## src/rtl/hazard_stall_controller.sv

```systemverilog
// ID-stage hazard detector and stall sequencer. It drives the PC and IF/ID write enables and the
// ID/EX bubble, holds multi-cycle stalls internally, and counts stall cycles.
module hazard_stall_controller #(
  parameter int unsigned REG_ADDR_W   = 5,
  parameter int unsigned LOAD_STALL   = 1,
  parameter bit          BRANCH_IN_ID = 1'b1,
  parameter int unsigned CNT_W        = 16
) (
  input  logic                  i_clk,
  input  logic                  i_rst,
  input  logic [REG_ADDR_W-1:0] i_IF_ID_RegisterRs,
  input  logic [REG_ADDR_W-1:0] i_IF_ID_RegisterRt,
  input  logic                  i_IF_ID_UsesRs,
  input  logic                  i_IF_ID_UsesRt,
  input  logic                  i_IF_ID_IsBranch,
  input  logic [REG_ADDR_W-1:0] i_ID_EX_WriteReg,
  input  logic                  i_ID_EX_RegWrite,
  input  logic                  i_ID_EX_MemRead,
  input  logic [REG_ADDR_W-1:0] i_EX_MEM_WriteReg,
  input  logic                  i_EX_MEM_MemRead,
  input  logic                  i_halt,
  input  logic                  i_clr_count,
  output logic                  o_stall,
  output logic                  o_pc_write,
  output logic                  o_if_id_write,
  output logic                  o_id_ex_flush,
  output logic [CNT_W-1:0]      o_stall_cycles
);

  localparam logic [0:0] StIdle = 1'b0;
  localparam logic [0:0] StHold = 1'b1;

  localparam logic [3:0] LoadNeed       = 4'(LOAD_STALL);
  localparam logic [3:0] BranchLoadNeed = 4'(LOAD_STALL + 1);

  logic [0:0]       state_q, state_d;
  logic [2:0]       rem_q, rem_d;
  logic [CNT_W-1:0] cnt_q, cnt_d;
  logic [3:0]       need;
  logic             stall_raw;
  logic             ex_match, mem_match;
  logic             rs_ex, rt_ex, rs_mem, rt_mem;

  // Register 0 is never a real producer, so it cannot create a hazard.
  always_comb begin
    rs_ex     = i_IF_ID_UsesRs && (i_IF_ID_RegisterRs == i_ID_EX_WriteReg);
    rt_ex     = i_IF_ID_UsesRt && (i_IF_ID_RegisterRt == i_ID_EX_WriteReg);
    rs_mem    = i_IF_ID_UsesRs && (i_IF_ID_RegisterRs == i_EX_MEM_WriteReg);
    rt_mem    = i_IF_ID_UsesRt && (i_IF_ID_RegisterRt == i_EX_MEM_WriteReg);
    ex_match  = (|i_ID_EX_WriteReg) && (rs_ex || rt_ex);
    mem_match = (|i_EX_MEM_WriteReg) && (rs_mem || rt_mem);
  end

  // Maximum over all active hazard terms; stalls never add up.
  always_comb begin
    need = 4'd0;
    if (i_ID_EX_MemRead && ex_match && (need < LoadNeed)) begin
      need = LoadNeed;
    end
    if (BRANCH_IN_ID && i_IF_ID_IsBranch) begin
      if (i_ID_EX_RegWrite && !i_ID_EX_MemRead && ex_match && (need < 4'd1)) begin
        need = 4'd1;
      end
      if (i_ID_EX_MemRead && ex_match && (need < BranchLoadNeed)) begin
        need = BranchLoadNeed;
      end
      if (i_EX_MEM_MemRead && mem_match && (need < 4'd1)) begin
        need = 4'd1;
      end
    end
  end

  // The bubbles erase EX evidence after the first cycle, so HOLD ignores inputs.
  always_comb begin
    state_d   = state_q;
    rem_d     = rem_q;
    stall_raw = 1'b0;
    case (state_q)
      StIdle: begin
        stall_raw = (need != 4'd0);
        if (!i_halt && (need > 4'd1)) begin
          state_d = StHold;
          rem_d   = 3'(need - 4'd1);
        end
      end
      StHold: begin
        stall_raw = 1'b1;
        if (!i_halt) begin
          if (rem_q <= 3'd1) begin
            state_d = StIdle;
            rem_d   = 3'd0;
          end else begin
            rem_d = rem_q - 3'd1;
          end
        end
      end
      default: begin
        state_d = StIdle;
        rem_d   = 3'd0;
      end
    endcase
  end

  always_comb begin
    cnt_d = cnt_q;
    if (i_clr_count) begin
      cnt_d = '0;
    end else if (stall_raw && !i_halt && (cnt_q != {CNT_W{1'b1}})) begin
      cnt_d = cnt_q + CNT_W'(1);
    end
  end

  always_ff @(posedge i_clk or posedge i_rst) begin
    if (i_rst) begin
      state_q <= StIdle;
      rem_q   <= 3'd0;
      cnt_q   <= '0;
    end else begin
      state_q <= state_d;
      rem_q   <= rem_d;
      cnt_q   <= cnt_d;
    end
  end

  // Outputs are masked while reset is held so no stall leaks out of reset.
  always_comb begin
    o_stall        = stall_raw && !i_rst;
    o_pc_write     = i_rst || !(o_stall || i_halt);
    o_if_id_write  = o_pc_write;
    o_id_ex_flush  = o_stall && !i_halt;
    o_stall_cycles = cnt_q;
  end

endmodule
```

## config.mk

```make
export PLATFORM = asap7
export DESIGN_NAME = hazard_stall_controller
export DESIGN_NICKNAME = d
export VERILOG_FILES = /design/src/rtl/hazard_stall_controller.sv
export SDC_FILE = /design/constraint.sdc
export NUM_CORES = 1
export LEC_CHECK = 0
export CELL_PAD_IN_SITES_DETAIL_PLACEMENT = 1
export CELL_PAD_IN_SITES_GLOBAL_PLACEMENT = 2
export CORE_UTILIZATION = 43
export CORNER = TC
export CTS_CLUSTER_DIAMETER = 5
export DETAILED_ROUTE_END_ITERATION = 16
export DONT_BUFFER_PORTS = 1
export PLACE_DENSITY = 0.89
export SLEW_MARGIN = 20
export SYNTH_ARGS = -nofsm -noshare
export SYNTH_HDL_FRONTEND = slang
export SYNTH_SLANG_ARGS = --single-unit
```

## constraint.sdc

```tcl
# times in ps, capacitances in fF
create_clock -name i_clk -period 780 [get_ports i_clk]
set_input_delay 39 -clock i_clk [delete_from_list [all_inputs] [get_ports i_clk]]
set_output_delay 39 -clock i_clk [all_outputs]
set_load 2 [all_outputs]
```

Word level (Yosys, flattened, before mapping)
Cells that the tools add are included.

word-level totals
  flip-flop bits (word level) = 20
  output and inout port bits = 20
  word-level logic and storage cells = 68
  input port bits = 30

cells by class
  equality and inequality tests = 7
  bitwise gates (word level) = 1
  reductions and logical operators = 31
  magnitude comparators = 5
  muxes and demuxes = 18
  $add $sub $neg = 3

operator list
  cell                   number
  $mux 16                2
  $mux 4                 6
  $eq 5x5->1             4
  $logic_and 1x1->1      18
  $add 16x1->16 const B  1
  $ne 16x16->1 const B   1
  $reduce_or 5->1        2
  $mux 3                 3
  $lt 4x1->1 const B     2
  $pmux 3 s2             1
  $sub 3x1->3 const B    2
  $gt 4x1->1 const B     1
  $logic_not 1->1        4
  $logic_or 1x1->1       4
  $lt 4x2->1 const B     1
  $mux 1                 4
  $ne 2x2->1 const B     2
  $pmux 1 s2             2
  $reduce_bool 4->1      1
  $le 3x1->1 const B     1
  $reduce_and 2->1       1
  $reduce_bool 2->1      1
  $not 1->1              1

Depth between registers and ports, before layout
Gate-level depths: netlist of the first run.

  depth after elaboration = 24
  depth in mapped cells = 8
  mapped depth without buffers = 7

Least setup slack after synthesis of the first run
OpenSTA, ideal clock, no wires.

  path type = reg2reg
  start point = register cnt_q[1], in the netlist o_stall_cycles[1]
  end point = register cnt_q[14], in the netlist o_stall_cycles[14]
  library setup time = 8.6 ps
  arrival = 327.4 ps
  cell stages (with the launch flop) = 9
  slack = 444.0 ps
  path buffers = 1
  required time = 771.4 ps
  cell sequence = DFFASRHQNx1 > OR4x2 > OR3x2 > INVx2 > AND5x2 > BUFx6f > OR3x2 > NOR2x2 > AO32x2

on the way
  cells in the longest elaborated chain, start to end = 3

ends and longest elaborated chain
  what                                                  RTL line  RTL
  start: declaration                                    38        logic [CNT_W-1:0] cnt_q, cnt_d;
  start signal: assignment                              121       cnt_q <= cnt_d;
  $add 16x1->16 / $ne 16x16->1 (equally long branches)  109, 108
  $mux 16 / $logic_and 1x1->1 (equally long branches)   108       end else if (stall_raw && !i_halt && (cnt_q != {CNT_W{1'b1}})) begin
  $mux 16 / $reduce_bool 2->1 (equally long branches)   --

Parallel ways exist; a longest one is shown, timed or not. The select of a mux whose other input is x is not followed.
A chain may end at the register's enable or synchronous reset.

Worst setup path in the final report of the first run
  start point = register cnt_q[1], in the netlist o_stall_cycles[1]
  end point = register cnt_q[12], in the netlist o_stall_cycles[12]

Same word-level chain as after synthesis.

==> results.ini, run 1 <==
[finish]
synthToLayoutAreaGrowth_pct = 9.26
fillers = 358
drive_gt1_share_pct = 33.2
mostFrequentLayoutCells = 32 x INVx1, 20 x DFFASRHQNx1, 20 x TIEHIx1
final_common_cell = INVx1
n_antenna_cell = 0
final_nets = 231
instances_no_fill = 253

[sta]
hold_viol_final = 0
setup_tns_ps = 0
maxSlewHeadroom_pct = 41.3
setup_viol = 0
worst_slew_pin_slew_ps = 188
fin_worst_skew_ps = 4.90
fmax_ghz = 2.70
timing.final.crit_share_pct = 47.4
rsz0062_at_grt = false
slew_violations = 0
setup_ws_ps = 410
min_period_ps = 370

[clock_tree]
clk_latency_ps = 47
clock_path_buffers = 2
post-cts-setup-buffer-count = 0
cts_root_buf = BUFx2
path_clk_slew_ps = 35
clock_sinks = 20
htreeDepth = 1
cts_tree = done
cts_buffers = 3

[floorplanning]
coreArea_sq_um = 53.5
die_h_um = 9.38
io_pins = 50
dieArea_sq_um = 88.0
die-width_um = 9.38
num_rows = 27
start_util_pct = 43.8

[synth]
synth.top_cell.area_share_pct = 32.3
ys_seq_area_share_pct = 32.3
syn_area_sq_um = 23.4
yosysTopAreaCell = DFFASRHQNx1
synth_warnings = 1
synth_area_leaders = DFFASRHQNx1 32%, XNOR2x2 11%, INVx1 6.0%
synthCells = 177
syn_avg_cell_area_sq_um = 0.132
ys_types = 37
synth_seq_cells = 20

[power]
leakagePower_uw = 0.0174
vdd.ir_drop.worst_mv = 0.540
power_density_nw_per_um2 = 2090

[detailed_routing]
firstDrtPassIters = 3
first_iter_violations = 26
routedWlPerCell_um = 1.99
wl_um = 504
via_count = 1734
drcViolationCount = 0
ant_nets = 0
vias_per_cell = 6.85

[setup_path]
cp_slowest_cell = DFFASRHQNx1
ff2ff_path_depth = 7
required_ps = 810
cpPeakStageDelay_ps = 89
crit_chain = OR4x2 -> OR3x2 -> INVx2 -> AND5x2 -> OR5x2 -> OR3x1 -> AO32x2
worstPathArrival_ps = 400
crit_type = flip-flop to flip-flop
path_max_fanout = 13
crit_path_start_kind = flip-flop
endpoint_kind = flip-flop

[place]
place.gp.congestion = 0.545
port_buffers = 0
pre_cts_ws_ps = 419
dp_cells = 244
hpwlAfterDp_um = 401

[job]
max_cap_viol_count = 0

[outcome]
status = finished, final reports clean

[global_route]
grt_usage_pct = 7.06
gr-total-overflow = 0
grt_pass1_vias = 1710
grt_max_degree = 23
grt_pass1_wl_um = 799

[worst_hold_path]
min_path_cells = 2
hp-class = input pin to flip-flop

## layer usage
layer | routed length (um) | vias to the layer above | part of all wire [%] | global-route usage, %
M7 | 0 | - | 0 | 0
M1 | - | 647 | - | -
M5 | 35 | 0 | 6.9 | 2.80
M3 | 248 | 113 | 49 | 14.8
M4 | 62 | 30 | 12 | 3.80
M6 | 0 | 0 | 0 | 0
M2 | 158 | 944 | 31 | 12.9
## synth_stat cells
| master | n |
|---|---|
| OA222x2 | 1 |
| AO32x1 | 1 |
| AO33x2 | 1 |
| INVx2 | 1 |
| OA211x2 | 1 |
| INVx1 | 32 |
| OR3x2 | 2 |
| BUFx3 | 1 |
| AO32x2 | 10 |
| BUFx16f | 1 |
| AND2x2 | 5 |
| AND2x4 | 1 |
| BUFx2 | 1 |
| NOR2x1 | 13 |
| BUFx6f | 2 |
| AND5x2 | 1 |
| OAI21x1 | 6 |
| OR5x1 | 2 |
| OAI22x1 | 1 |
| AOI22x1 | 1 |
| AO21x1 | 7 |
| OR4x2 | 10 |
| NAND2x1 | 4 |
| OR2x4 | 2 |
| DFFASRHQNx1 | 20 |
| NOR2x2 | 1 |
| AND3x1 | 7 |
| OA21x2 | 2 |
| TIEHIx1 | 1 |
| OR3x1 | 9 |
| AOI21x1 | 3 |
| OR4x1 | 3 |
| BUFx5 | 1 |
| XOR2x2 | 1 |
| OR5x2 | 2 |
| XNOR2x2 | 16 |
| AND4x1 | 4 |
## cell families after synthesis
kind of cell | synth area share (%)
simple gates | 28.7
buf+inv | 10.0
compound gates | 17.2
flops | 32.3
xor+xnor | 11.6
other cells | 0.187
## where the power goes
part | leakage [uW] | switching (uW) | internal [uW] | total (uW)
Combinational | 0.0143 | 7.65 | 8.73 | 16.4
Clock | 0.000205 | 9.09 | 4.04 | 13.1
Sequential | 0.00286 | 2.92 | 21.1 | 24.1
Total | 0.0174 | 19.7 | 33.9 | 53.6
## state kept, by name, indices dropped and copies added (netlist names)
register,count
rem_q,3
o_stall_cycles,16
state_q,1
## area by class of cell
class,instances,area (sq um),share of cell area (%)
multi-input combinational,117,13.5,52.6
sequential,20,7.58,29.6
tap,54,1.57,6.15
tie,20,0.875,3.41
timing repair buffer,6,0.437,1.71
inverter,33,1.46,5.69
clock buffer,3,0.219,0.854
## stage by stage
step	util (%)	total power, uW	hold WS, ps	area, sq um
after floorplan	-	40.4	54.3	24.3
after global placement	46.6	39.6	37.8	25.0
after detailed placement	46.6	40.2	38.3	25.0
after CTS	47.6	53.4	0.0782	25.5
after global routing	47.8	55.7	1.67	25.6
final	47.8	53.6	2.39	25.6
## what timing repair did
item                      CTS  global route
hold buffers                4             2
hold endpoints to repair    5             5
gates resized for setup     0             0
## critical path, delay by kind of cell, from the launching register on
kind	cells	cell delay (ps)
buffers and inverters	1	11
AO/OA/AOI/OAI	1	29
flip-flops	1	89
AND/OR/NAND/NOR	5	223
## final timing paths
path,endpoint,start,slack [ps]
worst max-delay path,o_stall_cycles[12],o_stall_cycles[1],410
worst min-delay path,state_q,i_halt,2
worst max register to register,o_stall_cycles[12],o_stall_cycles[1],410
worst min register to register,rem_q[2],rem_q[2],58
max in group asynchronous,o_stall_cycles[4],i_rst,730
min in group asynchronous,o_stall_cycles[14],i_rst,16
No activity file was read; power rests on OpenSTA's default activity.
==> run 2, diff against run 1 <==
--- a/config.mk
+++ b/config.mk
@@ -7,12 +7,12 @@
 export LEC_CHECK = 0
 export CELL_PAD_IN_SITES_DETAIL_PLACEMENT = 1
 export CELL_PAD_IN_SITES_GLOBAL_PLACEMENT = 2
-export CORE_UTILIZATION = 43
+export CORE_UTILIZATION = 40
 export CORNER = TC
 export CTS_CLUSTER_DIAMETER = 5
 export DETAILED_ROUTE_END_ITERATION = 16
 export DONT_BUFFER_PORTS = 1
-export PLACE_DENSITY = 0.89
+export PLACE_DENSITY = 0.84
 export SLEW_MARGIN = 20
 export SYNTH_ARGS = -nofsm -noshare
 export SYNTH_HDL_FRONTEND = slang
==> constraint.sdc (replaced) <==
# times in ps, capacitances in fF
create_clock -name i_clk -period 349 [get_ports i_clk]
set_input_delay 17.45 -clock i_clk [delete_from_list [all_inputs] [get_ports i_clk]]
set_output_delay 17.45 -clock i_clk [all_outputs]
set_load 2 [all_outputs]
==> results.ini, run 2 (same netlist as run 1, synthesis figures left out) <==
[sta]
rsz0062_at_grt = false
setup_tns_ps = 0
hold_viol_final = 0
setup_ws_ps = 14.5
fmax_ghz = 2.99
maxSlewHeadroom_pct = 79.4
setup_viol = 0
min_period_ps = 335
worst_slew_pin_slew_ps = 65.9
slew_violations = 0
timing.final.crit_share_pct = 95.8
fin_worst_skew_ps = 5.38

[clock_tree]
htreeDepth = 1
cts_buffers = 3
clk_latency_ps = 49
clock_path_buffers = 2
cts_tree = done
path_clk_slew_ps = 39
clock_sinks = 20
cts_root_buf = BUFx2
cts_resized = 0

[power]
power_switching_uw = 47.6
power_frac_seq_pct = 43.0
p_sw_share_pct = 38.1
power_density_nw_per_um2 = 4620
vdd.ir_drop.worst_mv = 1.58
p_int_uw = 77.3
leakagePower_uw = 0.0204
p_clk_share_pct = 26.2
comb_power_share_pct = 30.7

[detailed_routing]
vias_per_cell = 6.72
drcViolationCount = 0
via_count = 1820
firstDrtPassIters = 2
wl_um = 557
first_iter_violations = 37
routedWlPerCell_um = 2.06
ant_nets = 0

[finish]
final_nets = 246
n_antenna_cell = 0
drive_gt1_share_pct = 38.1
mostFrequentLayoutCells = 32 x INVx1, 20 x DFFASRHQNx1, 20 x TIEHIx1
synthToLayoutAreaGrowth_pct = 15.4
largest_reg_flops = 16
final_common_cell = INVx1

[floorplanning]
start_util_pct = 40.7
die_h_um = 9.66
coreArea_sq_um = 57.6
dieArea_sq_um = 93.2
num_rows = 28
io_pins = 50
die-width_um = 9.66

[global_route]
grt_pass1_vias = 1834
grt_usage_pct = 7.40
gr-total-overflow = 0
grt_pass1_wl_um = 860
grt_max_degree = 18

[setup_path]
endpoint_kind = flip-flop
crit_path_start_kind = flip-flop
worstPathArrival_ps = 367
required_ps = 381
path_max_fanout = 9
cpPeakStageDelay_ps = 68
crit_type = flip-flop to flip-flop
crit_chain = OR4x2 -> OR3x2 -> INVx2 -> AND5x2 -> OR5x2 -> OR3x1 -> AO32x2
cp_slowest_cell = DFFASRHQNx1

[place]
hpwlAfterDp_um = 450
port_buffers = 0
place.gp.congestion = 0.528
pre_cts_ws_ps = 23.4

[job]
max_cap_viol_count = 0

[worst_hold_path]
hp-class = input pin to flip-flop

[outcome]
status = finished, final reports clean

==> run 2: cell count changes in the layout (fill, tap and decap cells not counted), sizes merged <==
cell	change
INV	+1
BUF	+15
==> run 2: through the flow <==
stage	std cells	cell area (sq um)	total power (uW)	utilization (%)	hold WS, ps
floorplan	196	24.3	90.3	-	32.8
global placement	260	26.2	89.1	45.6	15.6
detailed placement	260	26.2	90.7	45.6	15.5
CTS	271	27.0	126	47.0	0.880
global route	271	27.0	130	47.0	1.34
finish	271	27.0	125	47.0	2.59
==> run 2: final cells by class <==
cell class / instances / area, sq um
clock buffer: 3 / 0.219
clock inverter: 1 / 0.0729
fill: 402 / 30.5
inverter: 33 / 1.46
multi-input combinational: 117 / 13.5
sequential: 20 / 7.58
tap: 56 / 1.63
tie: 20 / 0.875
timing repair buffer: 21 / 1.74
==> run 2: final timing paths <==
path / endpoint / startpoint / depth (start not counted) / slack, ps
max reg2reg: o_stall_cycles[12] / o_stall_cycles[0] / 7 / 14
min in group asynchronous: rem_q[2] / i_rst / 4 / 7
min: rem_q[1] / i_IF_ID_IsBranch / 4 / 3
max: o_stall_cycles[12] / o_stall_cycles[0] / 7 / 14
max in group asynchronous: o_stall_cycles[11] / i_rst / 4 / 315
min reg2reg: rem_q[2] / rem_q[2] / 1 / 62
==> run 2: power by group through the flow <==
stage | logic [uW] | clock network (uW) | registers, uW
detailed placement | 35.6 | 0 | 55.2
finish | 38.3 | 32.8 | 53.8
CTS | 38.2 | 33.5 | 53.8
floorplan | 36.1 | 0 | 54.3
global route | 40.0 | 35.3 | 54.3
global placement | 34.3 | 0 | 54.8
==> run 2: timing repair <==
item                      4_1_cts  5_1_grt
hold buffers                    7        0
hold endpoints to repair       29        0
setup buffers                   0        0
==> run 2: per-layer routing <==
layer | wire length (um) | GRT usage, % | vias to the layer above
M2 | 196 | 15.2 | 997
M3 | 274 | 15.9 | 106
M6 | 0 | 0 | 0
M7 | 0 | 0 | -
M5 | 46 | 2.27 | 0
M4 | 39 | 2.40 | 39
M1 | - | - | 678
==> run 2: worst max-delay path, delay by kind of cell (launching register included) <==
family	cells	cell delay, ps
simple gates	5	209
flops	1	68
compound gates	1	29
buf+inv	1	11
==> run 3, diff against run 2 <==
--- a/config.mk
+++ b/config.mk
@@ -7,6 +7,7 @@
 export LEC_CHECK = 0
 export CELL_PAD_IN_SITES_DETAIL_PLACEMENT = 1
 export CELL_PAD_IN_SITES_GLOBAL_PLACEMENT = 2
+export CORE_MARGIN = 2
 export CORE_UTILIZATION = 40
 export CORNER = TC
 export CTS_CLUSTER_DIAMETER = 5
==> results.ini, run 3 (same netlist as run 1, synthesis figures left out) <==
[floorplanning]
die_h_um = 11.7
start_util_pct = 42.5
num_rows = 27
coreArea_sq_um = 55.1
io_pins = 50
dieArea_sq_um = 136
die-width_um = 11.7

[detailed_routing]
drcViolationCount = 0
first_iter_violations = 54
via_count = 1817
vias_per_cell = 6.83
wl_um = 593
ant_nets = 0
firstDrtPassIters = 4
routedWlPerCell_um = 2.23

[clock_tree]
cts_tree = done
cts_buffers = 3
cts_root_buf = BUFx2
path_clk_slew_ps = 36
clk_latency_ps = 47
clock_sinks = 20
cts_resized = 0
hold_buffers = 5
post-cts-setup-buffer-count = 0
clock_path_buffers = 2
htreeDepth = 1

[power]
finalPower_uw = 121
power_switching_uw = 45.3
vdd.ir_drop.worst_mv = 1.21
p_int_uw = 75.9
power_density_nw_per_um2 = 4530
comb_power_share_pct = 31.3
leakagePower_uw = 0.0202
p_sw_share_pct = 37.4
p_clk_share_pct = 24.4
power_frac_seq_pct = 44.3

[sta]
setup_viol = 0
fmax_ghz = 3.01
fin_worst_skew_ps = 4.93
maxSlewHeadroom_pct = 78.9
hold_viol_final = 0
min_period_ps = 333
timing.final.crit_share_pct = 95.3
rsz0062_at_grt = false
setup_tns_ps = 0
setup_ws_ps = 16.3
slew_violations = 0
worst_slew_pin_slew_ps = 67.6

[place]
place.gp.congestion = 0.554
dp_cells = 258
hpwlAfterDp_um = 477
dpl_cell_area_sq_um = 26.2
pre_cts_ws_ps = 23.4
port_buffers = 0

[setup_path]
path_max_fanout = 8
worstPathArrival_ps = 363
crit_path_start_kind = flip-flop
cp_slowest_cell = DFFASRHQNx1
required_ps = 379
cpPeakStageDelay_ps = 66
ff2ff_setup_slack_ps = 16
crit_type = flip-flop to flip-flop
crit_chain = OR4x2 -> OR3x2 -> INVx2 -> AND5x2 -> OR5x2 -> OR3x1 -> AO32x2
endpoint_kind = flip-flop

[worst_hold_path]
hp-class = input pin to flip-flop

[global_route]
gr-total-overflow = 0
grt_max_degree = 21
grt_pass1_wl_um = 936
grt_pass1_vias = 1712
grt_usage_pct = 5.30

[finish]
n_antenna_cell = 0
instances_no_fill = 266
mostFrequentLayoutCells = 32 x INVx1, 20 x DFFASRHQNx1, 20 x TIEHIx1
synthToLayoutAreaGrowth_pct = 14.2
final_area_sq_um = 26.8
final_nets = 244
largest_reg_flops = 16
drive_gt1_share_pct = 37.3
final_common_cell = INVx1

[job]
max_cap_viol_count = 0

[outcome]
status = finished, final reports clean

## run 3: cell types whose count changed in the layout (fill, tap and decap cells not counted), sizes merged
cell / change
INV: -1
BUF: -2
## run 3: critical path: cells and delay by family, from the launching register on
kind / cells / cell delay, ps
AOI/OAI and AO/OA: 1 / 29
buffers and inverters: 1 / 12
DFF: 1 / 66
and+or+nand+nor: 5 / 206
## run 3: layer usage
| metal | share of wire, % | routed length, um | global-route usage [%] |
|---|---|---|---|
| M7 | 0 | 0 | 0 |
| M6 | 0 | 0 | 0 |
| M5 | 8.6 | 51 | 2.50 |
| M4 | 11 | 64 | 2.61 |
| M3 | 47 | 280 | 10.4 |
| M2 | 33 | 197 | 10.4 |
## run 3: through the flow
| step | util, % | hold slack (ps) |
|---|---|---|
| after floorplan | - | 32.8 |
| after global placement | 47.5 | 17.3 |
| after detailed placement | 47.5 | 17.2 |
| after CTS | 48.6 | 4.82 |
| after global routing | 48.6 | 3.74 |
| final | 48.6 | 4.64 |
## run 3: power by group through the flow
| stage | logic (uW) | clock network, uW | registers (uW) |
|---|---|---|---|
| after CTS | 37.9 | 30.0 | 53.7 |
| after floorplan | 36.1 | 0 | 54.3 |
| after global placement | 34.4 | 0 | 54.8 |
| after global routing | 39.7 | 31.9 | 54.1 |
| final | 37.9 | 29.6 | 53.7 |
| after detailed placement | 35.6 | 0 | 55.1 |
## run 3: worst paths after layout
path	depth (start not counted)	startpoint	end
min in group asynchronous	4	i_rst	state_q
worst min-delay path	3	i_halt	o_stall_cycles[10]
worst max register to register	7	o_stall_cycles[3]	o_stall_cycles[12]
worst min register to register	1	rem_q[2]	rem_q[2]
worst max-delay path	7	o_stall_cycles[3]	o_stall_cycles[12]
max in group asynchronous	4	i_rst	o_stall_cycles[0]
## run 3: area by class of cell
type | instances | area (sq um)
fill | 398 | 28.3
tap | 54 | 1.57
tie | 20 | 0.875
clock buffer | 3 | 0.219
timing repair buffer | 19 | 1.59
inverter | 33 | 1.46
multi-input combinational | 117 | 13.5
sequential | 20 | 7.58
